File: src/rtl/multicycle_control_unit.sv
// Multi-cycle FSM control unit for the 16-bit Von Neumann RISC: sequences
// fetch/decode/execute/memory/writeback over one shared memory port.
module multicycle_control_unit #(
  parameter int OPCODE_W       = 4,
  parameter int ALU_OP_W       = 4,
  parameter int TIMEOUT_W      = 8,
  parameter int TIMEOUT_CYCLES = 255
) (
  input  logic                clk,
  input  logic                rst_n,
  input  logic [OPCODE_W-1:0] opcode_in,
  input  logic                alu_zero_flag_in,
  input  logic                mem_ready_in,
  input  logic                run_in,
  output logic                pc_write_enable_out,
  output logic                ir_write_enable_out,
  output logic                reg_write_enable_out,
  output logic                mem_read_enable_out,
  output logic                mem_write_enable_out,
  output logic [ALU_OP_W-1:0] alu_opcode_out,
  output logic                alu_src_select_out,
  output logic                mem_to_reg_select_out,
  output logic                jump_enable_out,
  output logic                branch_enable_out,
  output logic                mem_address_select_out,
  output logic                halt_cpu_out,
  output logic                illegal_opcode_out,
  output logic                bus_timeout_out,
  output logic [2:0]          state_out
);

  typedef enum logic [2:0] {
    S_FETCH     = 3'd0,
    S_DECODE    = 3'd1,
    S_EXECUTE   = 3'd2,
    S_MEMORY    = 3'd3,
    S_WRITEBACK = 3'd4,
    S_HALT      = 3'd5,
    S_RESET     = 3'd6
  } state_t;

  localparam logic [OPCODE_W-1:0] OP_NOP  = OPCODE_W'(4'b0000);
  localparam logic [OPCODE_W-1:0] OP_ADD  = OPCODE_W'(4'b0001);
  localparam logic [OPCODE_W-1:0] OP_NOT  = OPCODE_W'(4'b0110);
  localparam logic [OPCODE_W-1:0] OP_MOV  = OPCODE_W'(4'b0111);
  localparam logic [OPCODE_W-1:0] OP_LD   = OPCODE_W'(4'b1000);
  localparam logic [OPCODE_W-1:0] OP_ST   = OPCODE_W'(4'b1001);
  localparam logic [OPCODE_W-1:0] OP_BEQZ = OPCODE_W'(4'b1010);
  localparam logic [OPCODE_W-1:0] OP_JMP  = OPCODE_W'(4'b1011);
  localparam logic [OPCODE_W-1:0] OP_HLT  = OPCODE_W'(4'b1110);

  localparam logic [ALU_OP_W-1:0]  ALU_BYPASS   = '1;
  localparam logic [ALU_OP_W-1:0]  ALU_ADD      = ALU_OP_W'(4'b0001);
  localparam logic [TIMEOUT_W-1:0] TIMEOUT_LAST = TIMEOUT_W'(TIMEOUT_CYCLES - 1);

  state_t                 state_q, state_d;
  logic [OPCODE_W-1:0]    opcode_q, opcode_d;
  logic [TIMEOUT_W-1:0]   wait_cnt_q, wait_cnt_d;
  logic                   illegal_q, illegal_d;
  logic                   timeout_q, timeout_d;
  logic                   timeout_hit;

  function automatic logic is_alu_op(input logic [OPCODE_W-1:0] op);
    return (op >= OP_ADD) && (op <= OP_NOT);
  endfunction

  function automatic logic is_legal(input logic [OPCODE_W-1:0] op);
    return (op <= OP_JMP) || (op == OP_HLT);
  endfunction

  // The timeout fires on the wait cycle that would bring the count up to the limit.
  assign timeout_hit = (TIMEOUT_CYCLES != 0) && !mem_ready_in && (wait_cnt_q == TIMEOUT_LAST);

  always_comb begin
    state_d    = state_q;
    opcode_d   = opcode_q;
    wait_cnt_d = wait_cnt_q;
    illegal_d  = illegal_q;
    timeout_d  = timeout_q;
    case (state_q)
      S_RESET: state_d = S_FETCH;
      S_FETCH, S_MEMORY: begin
        if (mem_ready_in) begin
          if (state_q == S_FETCH)     state_d = S_DECODE;
          else if (opcode_q == OP_LD) state_d = S_WRITEBACK;
          else                        state_d = S_FETCH;
        end else if (timeout_hit) begin
          state_d   = S_HALT;
          timeout_d = 1'b1;
        end else if (wait_cnt_q != '1) begin
          wait_cnt_d = wait_cnt_q + 1'b1;
        end
      end
      S_DECODE: begin
        opcode_d = opcode_in;
        if (opcode_in == OP_NOP)      state_d = S_FETCH;
        else if (opcode_in == OP_HLT) state_d = S_HALT;
        else if (!is_legal(opcode_in)) begin
          state_d   = S_HALT;
          illegal_d = 1'b1;
        end else                      state_d = S_EXECUTE;
      end
      S_EXECUTE: begin
        if (is_alu_op(opcode_q) || opcode_q == OP_MOV)  state_d = S_WRITEBACK;
        else if (opcode_q == OP_LD || opcode_q == OP_ST) state_d = S_MEMORY;
        else                                             state_d = S_FETCH;
      end
      S_WRITEBACK: state_d = S_FETCH;
      S_HALT: begin
        if (run_in) begin
          state_d   = S_FETCH;
          illegal_d = 1'b0;
          timeout_d = 1'b0;
        end
      end
      default: state_d = S_RESET;
    endcase
    // Every fresh memory access starts its wait count from zero.
    if ((state_d == S_FETCH || state_d == S_MEMORY) && (state_d != state_q))
      wait_cnt_d = '0;
  end

  always_comb begin
    pc_write_enable_out    = 1'b0;
    ir_write_enable_out    = 1'b0;
    reg_write_enable_out   = 1'b0;
    mem_read_enable_out    = 1'b0;
    mem_write_enable_out   = 1'b0;
    alu_opcode_out         = ALU_BYPASS;
    alu_src_select_out     = 1'b0;
    mem_to_reg_select_out  = 1'b0;
    jump_enable_out        = 1'b0;
    branch_enable_out      = 1'b0;
    mem_address_select_out = 1'b0;
    halt_cpu_out           = 1'b0;
    case (state_q)
      S_FETCH: begin
        mem_read_enable_out = 1'b1;
        ir_write_enable_out = mem_ready_in;
        pc_write_enable_out = mem_ready_in;
      end
      S_EXECUTE: begin
        if (is_alu_op(opcode_q)) begin
          alu_opcode_out = ALU_OP_W'(opcode_q);
        end else if (opcode_q == OP_MOV) begin
          alu_opcode_out     = ALU_ADD;
          alu_src_select_out = 1'b1;
        end else if (opcode_q == OP_LD || opcode_q == OP_ST) begin
          mem_address_select_out = 1'b1;
        end else if (opcode_q == OP_BEQZ) begin
          alu_src_select_out  = 1'b1;
          branch_enable_out   = alu_zero_flag_in;
          pc_write_enable_out = alu_zero_flag_in;
        end else if (opcode_q == OP_JMP) begin
          jump_enable_out     = 1'b1;
          pc_write_enable_out = 1'b1;
        end
      end
      S_MEMORY: begin
        mem_address_select_out = 1'b1;
        mem_read_enable_out    = (opcode_q == OP_LD);
        mem_write_enable_out   = (opcode_q == OP_ST);
      end
      S_WRITEBACK: begin
        reg_write_enable_out = 1'b1;
        if (is_alu_op(opcode_q)) begin
          alu_opcode_out = ALU_OP_W'(opcode_q);
        end else if (opcode_q == OP_MOV) begin
          alu_opcode_out     = ALU_ADD;
          alu_src_select_out = 1'b1;
        end else if (opcode_q == OP_LD) begin
          mem_to_reg_select_out = 1'b1;
        end
      end
      S_HALT: halt_cpu_out = 1'b1;
      default: ;
    endcase
  end

  assign illegal_opcode_out = illegal_q;
  assign bus_timeout_out    = timeout_q;
  assign state_out          = state_q;

  always_ff @(posedge clk or negedge rst_n) begin
    if (!rst_n) begin
      state_q    <= S_RESET;
      opcode_q   <= '0;
      wait_cnt_q <= '0;
      illegal_q  <= 1'b0;
      timeout_q  <= 1'b0;
    end else begin
      state_q    <= state_d;
      opcode_q   <= opcode_d;
      wait_cnt_q <= wait_cnt_d;
      illegal_q  <= illegal_d;
      timeout_q  <= timeout_d;
    end
  end

endmodule

File: config.mk
export PLATFORM = asap7
export DESIGN_NAME = multicycle_control_unit
export DESIGN_NICKNAME = d
export VERILOG_FILES = /design/src/rtl/multicycle_control_unit.sv
export SDC_FILE = /design/constraint.sdc
export NUM_CORES = 1
export LEC_CHECK = 0
export BUFFER_PORTS_ARGS = -buffer_cell BUFx2_ASAP7_75t_R
export CORE_MARGIN = 1
export CORE_UTILIZATION = 58
export CORNER = BC
export DETAILED_ROUTE_END_ITERATION = 7
export PLACE_DENSITY = 0.87
export SYNTH_ARGS = -nofsm -noshare
export SYNTH_HDL_FRONTEND = slang
export SYNTH_SLANG_ARGS = --single-unit
File: constraint.sdc
# times in ps, capacitances in fF
create_clock -name clk -period 720 [get_ports clk]
set_clock_uncertainty 10 [all_clocks]
set_input_delay 108 -clock clk [delete_from_list [all_inputs] [get_ports clk]]
set_output_delay 108 -clock clk [all_outputs]
set_load 0.5 [all_outputs]
==> metrics.yaml, run 1 <==
seq_area_um2: 6.444
clockBufferDepth: 2
hpwlAfterDp_um: 253.7
p_leak_nw: 11.01
nNetsFinal: 183
cts_resized: 0
ioPinCount: 29
synth_cells: 131
drt_iter0_markers: 66
globalRouteOverflowTotal: 0
clock_latency_ps: 33
min_period_over_period: 0.4698
synth_top_cell_by_area: "DFFASRHQNx1"
n_antenna_cell: 0
htree_levels: 1
ant_nets: 0
grt_first_pass_wirelength_um: 535
cts.sinks: 17
cts_buffers: 3
vias: 1330
rsz0062_at_grt: "false"
finalNonFillerCells: 211
timing.max_cap.violations: 0
firstDrtPassIters: 3
powerDensity_nw_per_um2: 9513
yosysWarnings: 1
portBuffers: 28
dp.cells: 207
syn2layout_area_growth_pct: 22.27
coreArea_um2: 27.43
cts_tree: "done"
drive_gt1_frac: 0.3584
setup-tns-final_ps: 0
power_mw: 0.1957
ctsHoldBuffers: 0
cp.arrival_ps: 220
worstMarginPinSlew_ps: 73.21
yosysSeqAreaShare: 0.3830
max_freq_mhz: 2956
synth_area_leaders: "DFFASRHQNx1, AND3x1, AND2x2"
postSynth.topFlopCell: "DFFASRHQNx1"
fillers: 146
rows: 19
grt_use_total: 0.07842
netlist_area_um2: 16.83
syn_avg_cell_area_um2: 0.1284
setup_viol: 0
grt_pass1_vias: 1242
start_util: 0.6135
worstPathRequired_ps: 602
netlist.area_leader.share: 0.3830
drv_slew: 0
ys_ff_latch: 17
cts_setup_buffers: 0
die_x_um: 7.386
critPathLaunchType: "flip-flop"
endpoint_kind: "output pin"
status: "finished clean"
cts-root-buf: "BUFx2"
hold_viol_final: 0
slew_headroom: 0.7712
async_flop_share: 1.000
final_util: 0.7501
ys_types: 31
via_per_inst: 6.303
synth_common_cells: "AND3x1, DFFASRHQNx1, INVx1"
dieArea_um2: 54.55
cts.clk_slew.worst_paths_ps: 24
path_max_fanout: 10
grt_max_degree: 18
routed_wl_um: 317
post-route-min-period_ps: 338.3
routedWlPerCell_um: 1.502
ir_drop_v: 0.003759
die_h_um: 7.386
globalplace.congestion: 0.5082
worstSetupPathType: "reg -> out"
multiInputGateArea_um2: 9.083
min_path_type: "reg -> reg"
drc_errors: 0
==> placed cells by master, fill, tap and decap left out <==
| cell | synthesis | routed |
|---|---|---|
| BUFx2 | 2 | 31 |
| OR4x2 | 1 | 1 |
| XNOR2x2 | 1 | 1 |
| AOI21x1 | 3 | 3 |
| OR3x1 | 6 | 6 |
| BUFx12 | 0 | 1 |
| INVx2 | 3 | 3 |
| AO221x1 | 1 | 1 |
| AND4x1 | 2 | 2 |
| NOR3x1 | 1 | 1 |
| AND5x1 | 1 | 1 |
| AND2x2 | 10 | 10 |
| AO32x1 | 2 | 2 |
| AO21x2 | 1 | 1 |
| OR4x1 | 8 | 8 |
| AO21x1 | 5 | 5 |
| XOR2x2 | 2 | 2 |
| OR5x1 | 1 | 1 |
| NAND2x1 | 4 | 4 |
| DFFASRHQNx1 | 17 | 17 |
| INVx1 | 12 | 12 |
| TIEHIx1 | 1 | 17 |
| NOR2x1 | 10 | 10 |
| AND3x1 | 17 | 17 |
| OR2x2 | 7 | 7 |
| OAI21x1 | 3 | 3 |
| NAND3x1 | 1 | 1 |
| OR2x4 | 1 | 1 |
| OA211x2 | 3 | 3 |
| OA21x2 | 1 | 1 |
==> flip-flops by register name, summed over array words and instances, names as in the netlist <==
| name | flops |
|---|---|
| state_out | 3 |
| opcode_q | 4 |
| illegal_opcode_out | 1 |
| bus_timeout_out | 1 |
| wait_cnt_q | 8 |
==> power by group <==
group          internal (mW)  total (mW)  switching [mW]
clock                 0.0150      0.0267          0.0117
sequential            0.0440      0.0658          0.0218
combinational         0.0547       0.103          0.0485
total                  0.114       0.196          0.0820
==> worst max-delay path, stage by stage (launching register included) <==
cell and delay (ps):
DFFASRHQNx1 72, AND2x2 30, AND2x2 16, OR2x2 18, NAND3x1 18, OR2x2 19, BUFx2 12
==> layer usage <==
metal	track usage	wire length, um	vias to the layer above
M1	-	-	518
M2	0.1824	122	722
M3	0.1442	148	74
M4	0.02873	32	16
M5	0.03263	13	0
M6	0	0	0
M7	0	0	-
==> logic make-up after synthesis <==
family / count (synthesis) / synth area share
simple gates: 70 / 0.3882
buf+inv: 21 / 0.07452
compound gates: 19 / 0.1231
flops: 17 / 0.3830
xor+xnor: 3 / 0.02860
other cells: 1 / 0.002600
==> area by class of cell <==
class,instances,share of cell area
multi-input combinational,92,0.4415
clock buffer,4,0.02197
tap,38,0.05386
tie,17,0.03614
inverter,15,0.03402
sequential,17,0.3133
timing repair buffer,28,0.09922
==> per-stage QoR <==
step	area [um^2]	setup WS [ps]	hold WS, ps
after floorplan	17.53	453.8	28.07
after global placement	20.12	424.9	29.58
after detailed placement	20.12	422.4	32.00
after CTS	20.57	382.4	32.23
after global routing	20.57	376.0	32.91
final	20.57	381.7	31.89
==> path summary, 6_finish.rpt <==
path	from	slack [ps]	cells after the start	to
min reg2reg	illegal_opcode_out	32	1	illegal_opcode_out
max in group asynchronous	rst_n	600	1	state_out[1]
max reg2reg	state_out[0]	456	6	wait_cnt_q[5]
min in group asynchronous	rst_n	68	1	wait_cnt_q[3]
min	illegal_opcode_out	32	1	illegal_opcode_out
max	state_out[0]	382	6	alu_opcode_out[1]
Power figures use the tool's default switching activity.
==> inputs of run 2 (changes only) <==
Settings changed: ABC_AREA from default to 1, CORE_UTILIZATION 58 to 51, PLACE_DENSITY 0.87 to 0.8.
Clock period 720 ps to 310 ps, I/O delays scaled along.
==> metrics.yaml, run 2 <==
status: "finished clean"
portBuffers: 28
worstMarginPinSlew_ps: 79.62
reg2reg_to: "wait_cnt_q[0]"
grt_first_pass_wirelength_um: 611
finalNonFillerCells: 266
final_util: 0.6343
globalRouteOverflowTotal: 0
p_comb_frac: 0.638
drt_iter0_markers: 37
die_h_um: 8.489
synth_cells: 175
fillers: 237
powerDensity_nw_per_um2: 20130
synth_common_cells: "INVx1, NOR2x1, DFFASRHQNx1, NAND2x1, AOI21x1"
cts_buffers: 3
m4_length_um: 39
postSynth.topFlopCell: "DFFASRHQNx1"
netlist.area_leader.share: 0.3001
p_int_mw: 0.2354
drv_slew: 0
regMostFlops: "wait_cnt_q"
firstDrtPassIters: 2
cp_slowest_cell: "DFFASRHQNx1"
endpoint_kind: "output pin"
htree_levels: 1
cts_setup_buffers: 0
coreArea_um2: 39.91
die_x_um: 8.489
critPathLaunchType: "flip-flop"
setup_viol: 0
via_per_inst: 5.865
layout_common_cells: "BUFx2, INVx1, NOR2x1"
multiInputGateArea_um2: 12.68
crit_chain: "NAND3x1 -> INVx1 -> AND3x1 -> OR3x1 -> BUFx2"
rows: 23
cts.sinks: 17
timing.max_cap.violations: 0
globalplace.congestion: 0.5122
drive_gt1_frac: 0.2591
grt_use_total: 0.06777
ys_types: 28
hold_viol_final: 0
grt_pass1_vias: 1396
n_antenna_cell: 0
slowest_delay_ps: 73
routedWlPerCell_um: 1.402
cts_tree: "done"
ioPinCount: 29
vias: 1560
drc_errors: 0
max_freq_mhz: 3614
cts_resized: 0
setup-tns-final_ps: 0
yosysMostFrequentCell: "INVx1"
m2_length_um: 152
cts.clk_slew.worst_paths_ps: 22
switchingPower_mw: 0.2742
syn2layout_area_growth_pct: 17.86
p_leak_nw: 12.90
min_path_type: "in -> async"
ctsHoldBuffers: 0
yosysWarnings: 1
yosysSeqAreaShare: 0.3001
seqPwrFrac: 0.279
async_flop_share: 1.000
reg2reg_depth: 8
routed_wl_um: 373
seq_area_um2: 6.444
switching_share: 0.5381
pwr-share-clk: 0.084
ir_drop_v: 0.005534
worstPathRequired_ps: 254
synth_area_leaders: "DFFASRHQNx1, NOR2x1, AOI21x1"
cts-root-buf: "BUFx2"
cp.arrival_ps: 220
ant_nets: 0
start_util: 0.5382
clock_latency_ps: 33
timing.rr.start: "state_out[2]"
path_max_fanout: 8
hpwlAfterDp_um: 311.4
synth_top_cell_by_area: "DFFASRHQNx1"
ys_ff_latch: 17
power_mw: 0.5096
dieArea_um2: 72.06
rsz0062_at_grt: "false"
final_common_cell: "BUFx2"
largest_reg_flops: 8
netlist_area_um2: 21.48
post-route-min-period_ps: 276.7
syn_avg_cell_area_um2: 0.1227
dr_wl_m3_um: 170
clockBufferDepth: 2
min_period_over_period: 0.8927
worstSetupPathType: "reg -> out"
nNetsFinal: 230
dp.cells: 262
r2r_slack_ps: 59
slew_headroom: 0.7512
grt_max_degree: 18
==> run 2: cells by family (layout without fill, tap and decap cells) <==
| group | after synthesis | count (layout) | synth area share |
|---|---|---|---|
| other cells | 1 | 17 | 0.002037 |
| simple gates | 77 | 77 | 0.3632 |
| compound gates | 38 | 38 | 0.1976 |
| xor+xnor | 4 | 4 | 0.02987 |
| buf+inv | 38 | 67 | 0.1073 |
| flops | 17 | 17 | 0.3001 |
==> run 2: critical path: cells and delay by family (launching register included) <==
kind	cells	cell delay [ps]
buffers and inverters	2	34
DFF	1	73
and+or+nand+nor	3	80
==> run 2: how the worst max path moves through the flow <==
| stage | cells past startpoint | endpoint | from | slack (ps) |
|---|---|---|---|---|
| 2_1_floorplan | 8 | wait_cnt_q[0] | state_out[1] | 88 |
| 3_3_place_gp | 8 | wait_cnt_q[0] | state_out[0] | 68 |
| 3_5_place_dp | 8 | wait_cnt_q[0] | state_out[0] | 64 |
| 4_1_cts | 5 | pc_write_enable_out | state_out[2] | 34 |
| 5_1_grt | 5 | pc_write_enable_out | state_out[2] | 25 |
| 6_report | 5 | pc_write_enable_out | state_out[2] | 33 |
==> run 2: stage by stage <==
| stage | instance area, um^2 | worst slack (ps) | hold slack (ps) |
|---|---|---|---|
| after floorplan | 22.18 | 87.87 | 10.71 |
| after global placement | 25.02 | 67.73 | 29.92 |
| after detailed placement | 25.02 | 63.95 | 29.97 |
| after CTS | 25.31 | 34.33 | 7.343 |
| after global routing | 25.31 | 25.09 | 5.448 |
| final | 25.31 | 33.27 | 6.816 |
==> run 2: area by class of cell <==
class	instances	area share
Clock buffer	4	0.01152
Sequential cell	17	0.2546
Inverter	34	0.06624
Timing Repair Buffer	29	0.08410
Tie cell	17	0.02938
Multi-Input combinational cell	119	0.5012
Tap cell	46	0.05300
==> run 2: power by group through the flow <==
stage | registers, mW | clock network (mW) | logic [mW]
floorplan | 0.125 | 0 | 0.299
global placement | 0.144 | 0 | 0.323
detailed placement | 0.144 | 0 | 0.326
CTS | 0.142 | 0.0441 | 0.326
global route | 0.144 | 0.0466 | 0.341
finish | 0.142 | 0.0426 | 0.325
==> run 2: layer usage <==
layer	GRT usage	up-vias	part of all wire
M1	-	624	-
M2	0.1622	833	0.41
M3	0.1248	84	0.46
M4	0.02382	19	0.10
M5	0.02188	0	0.027
M6	0	0	0
M7	0	-	0
==> inputs of run 3 (changes only) <==
Settings changed: CELL_PAD_IN_SITES_DETAIL_PLACEMENT from default to 1, CELL_PAD_IN_SITES_GLOBAL_PLACEMENT from default to 2, CORE_MARGIN 1 to default, CORE_UTILIZATION 51 to 32, PLACE_DENSITY 0.8 to 0.79.
==> metrics.yaml, run 3 (synthesis results as in run 2) <==
worst-path-buf-inv: 2
status: "finished clean"
hold_viol_final: 0
post-route-min-period_ps: 277.5
slowest_delay_ps: 73
drc_errors: 0
cts_setup_buffers: 0
path_max_fanout: 8
critPathLaunchType: "flip-flop"
routed_wl_um: 430
crit_chain: "NAND3x1 -> INVx1 -> AND3x1 -> OR3x1 -> BUFx2"
cts.clk_slew.worst_paths_ps: 25
clock_latency_ps: 34
dieArea_um2: 103.9
ioPinCount: 29
rows: 30
drive_gt1_frac: 0.2591
grt_first_pass_wirelength_um: 709
drv_slew: 0
finalNonFillerCells: 280
globalRouteOverflowTotal: 0
min_path_type: "in -> async"
nNetsFinal: 230
firstDrtPassIters: 3
n_antenna_cell: 0
regMostFlops: "wait_cnt_q"
vias: 1501
grt_pass1_vias: 1476
p_leak_nw: 13.09
ant_nets: 0
hpwlAfterDp_um: 369.1
globalplace.congestion: 0.5235
ctsHoldBuffers: 0
coreArea_um2: 66.05
portBuffers: 28
cts_tree: "done"
htree_levels: 1
cts.sinks: 17
routedWlPerCell_um: 1.536
max_freq_mhz: 3604
final_util: 0.3918
setup-tns-final_ps: 0
start_util: 0.3252
dp.cells: 276
multiInputGateArea_um2: 12.68
cts-root-buf: "BUFx2"
fin_hold_ws_ps: 7.256
worstPathRequired_ps: 254
endpoint_kind: "output pin"
cp.arrival_ps: 221
via_per_inst: 5.361
slew_headroom: 0.7394
cp_slowest_cell: "DFFASRHQNx1"
syn2layout_area_growth_pct: 20.50
fillers: 433
critPathTopFamily: "simple AND/OR/NAND/NOR gates"
cts_buffers: 3
worstMarginPinSlew_ps: 83.38
powerDensity_nw_per_um2: 20540
die_x_um: 10.19
grt_max_degree: 18
seq_area_um2: 6.444
drt_iter0_markers: 24
final_common_cell: "BUFx2"
power_mw: 0.5315
die_h_um: 10.19
worstSetupPathType: "reg -> out"
setup_viol: 0
largest_reg_flops: 8
clockBufferDepth: 2
grt_use_total: 0.05514
ir_drop_v: 0.003672
rsz0062_at_grt: "false"
layout_common_cells: "BUFx2, INVx1, NOR2x1"
timing.max_cap.violations: 0
min_period_over_period: 0.8950
cts_resized: 0
run 3: changes by cell type in the layout (fill, tap and decap cells not counted):
cell,previous run,this run
BUFx12,0,1
BUFx2,32,31
run 3: metal layers:
layer  wire (um)  vias up  GRT usage  part of all wire
M1             -      624          -                 -
M2           205      804     0.1394              0.48
M3           179       60    0.09721              0.42
M4            32       13    0.01452             0.074
M5            13        0    0.01931             0.030
M6             0        0          0                 0
M7             0        -          0                 0
run 3: metrics by stage:
step	worst slack, ps	instance area, um^2
floorplan	87.87	22.18
CTS	30.31	25.88
detailed placement	65.68	25.43
global route	22.43	25.88
global placement	68.10	25.43
finish	32.54	25.88
run 3: final cells by class:
type | count | area share
Clock buffer | 4 | 0.01746
Timing Repair Buffer | 29 | 0.08225
Sequential cell | 17 | 0.2490
Inverter | 34 | 0.06479
Multi-Input combinational cell | 119 | 0.4901
Tie cell | 17 | 0.02873
Tap cell | 60 | 0.06761
run 3: path summary, 6_finish.rpt:
path                                    start                   to  slack, ps  depth (start not counted)
hold reg to reg            illegal_opcode_out   illegal_opcode_out         30                          1
setup reg to reg                 state_out[2]        wait_cnt_q[7]         61                          7
max in group asynchronous               rst_n         state_out[2]        253                          1
hold / removal                          rst_n         state_out[0]          7                          1
setup / recovery                 state_out[2]  pc_write_enable_out         33                          5
min in group clk                 mem_ready_in         state_out[0]         22                          4
run 3: worst reg2reg max path, stage by stage (launching register included):
cell and delay [ps]:
DFFASRHQNx1 73, BUFx3 32, INVx6 10, AND3x1 27, AOI211x1 25, NAND2x2 17
OAI21x1 27, AOI21x1 16
run 3: power breakdown:
group          leakage, nW  switching, mW  internal, mW  total, mW
registers             1.83         0.0424        0.0988      0.141
logic                 10.9          0.207         0.119      0.327
clock network        0.359         0.0287        0.0349     0.0636
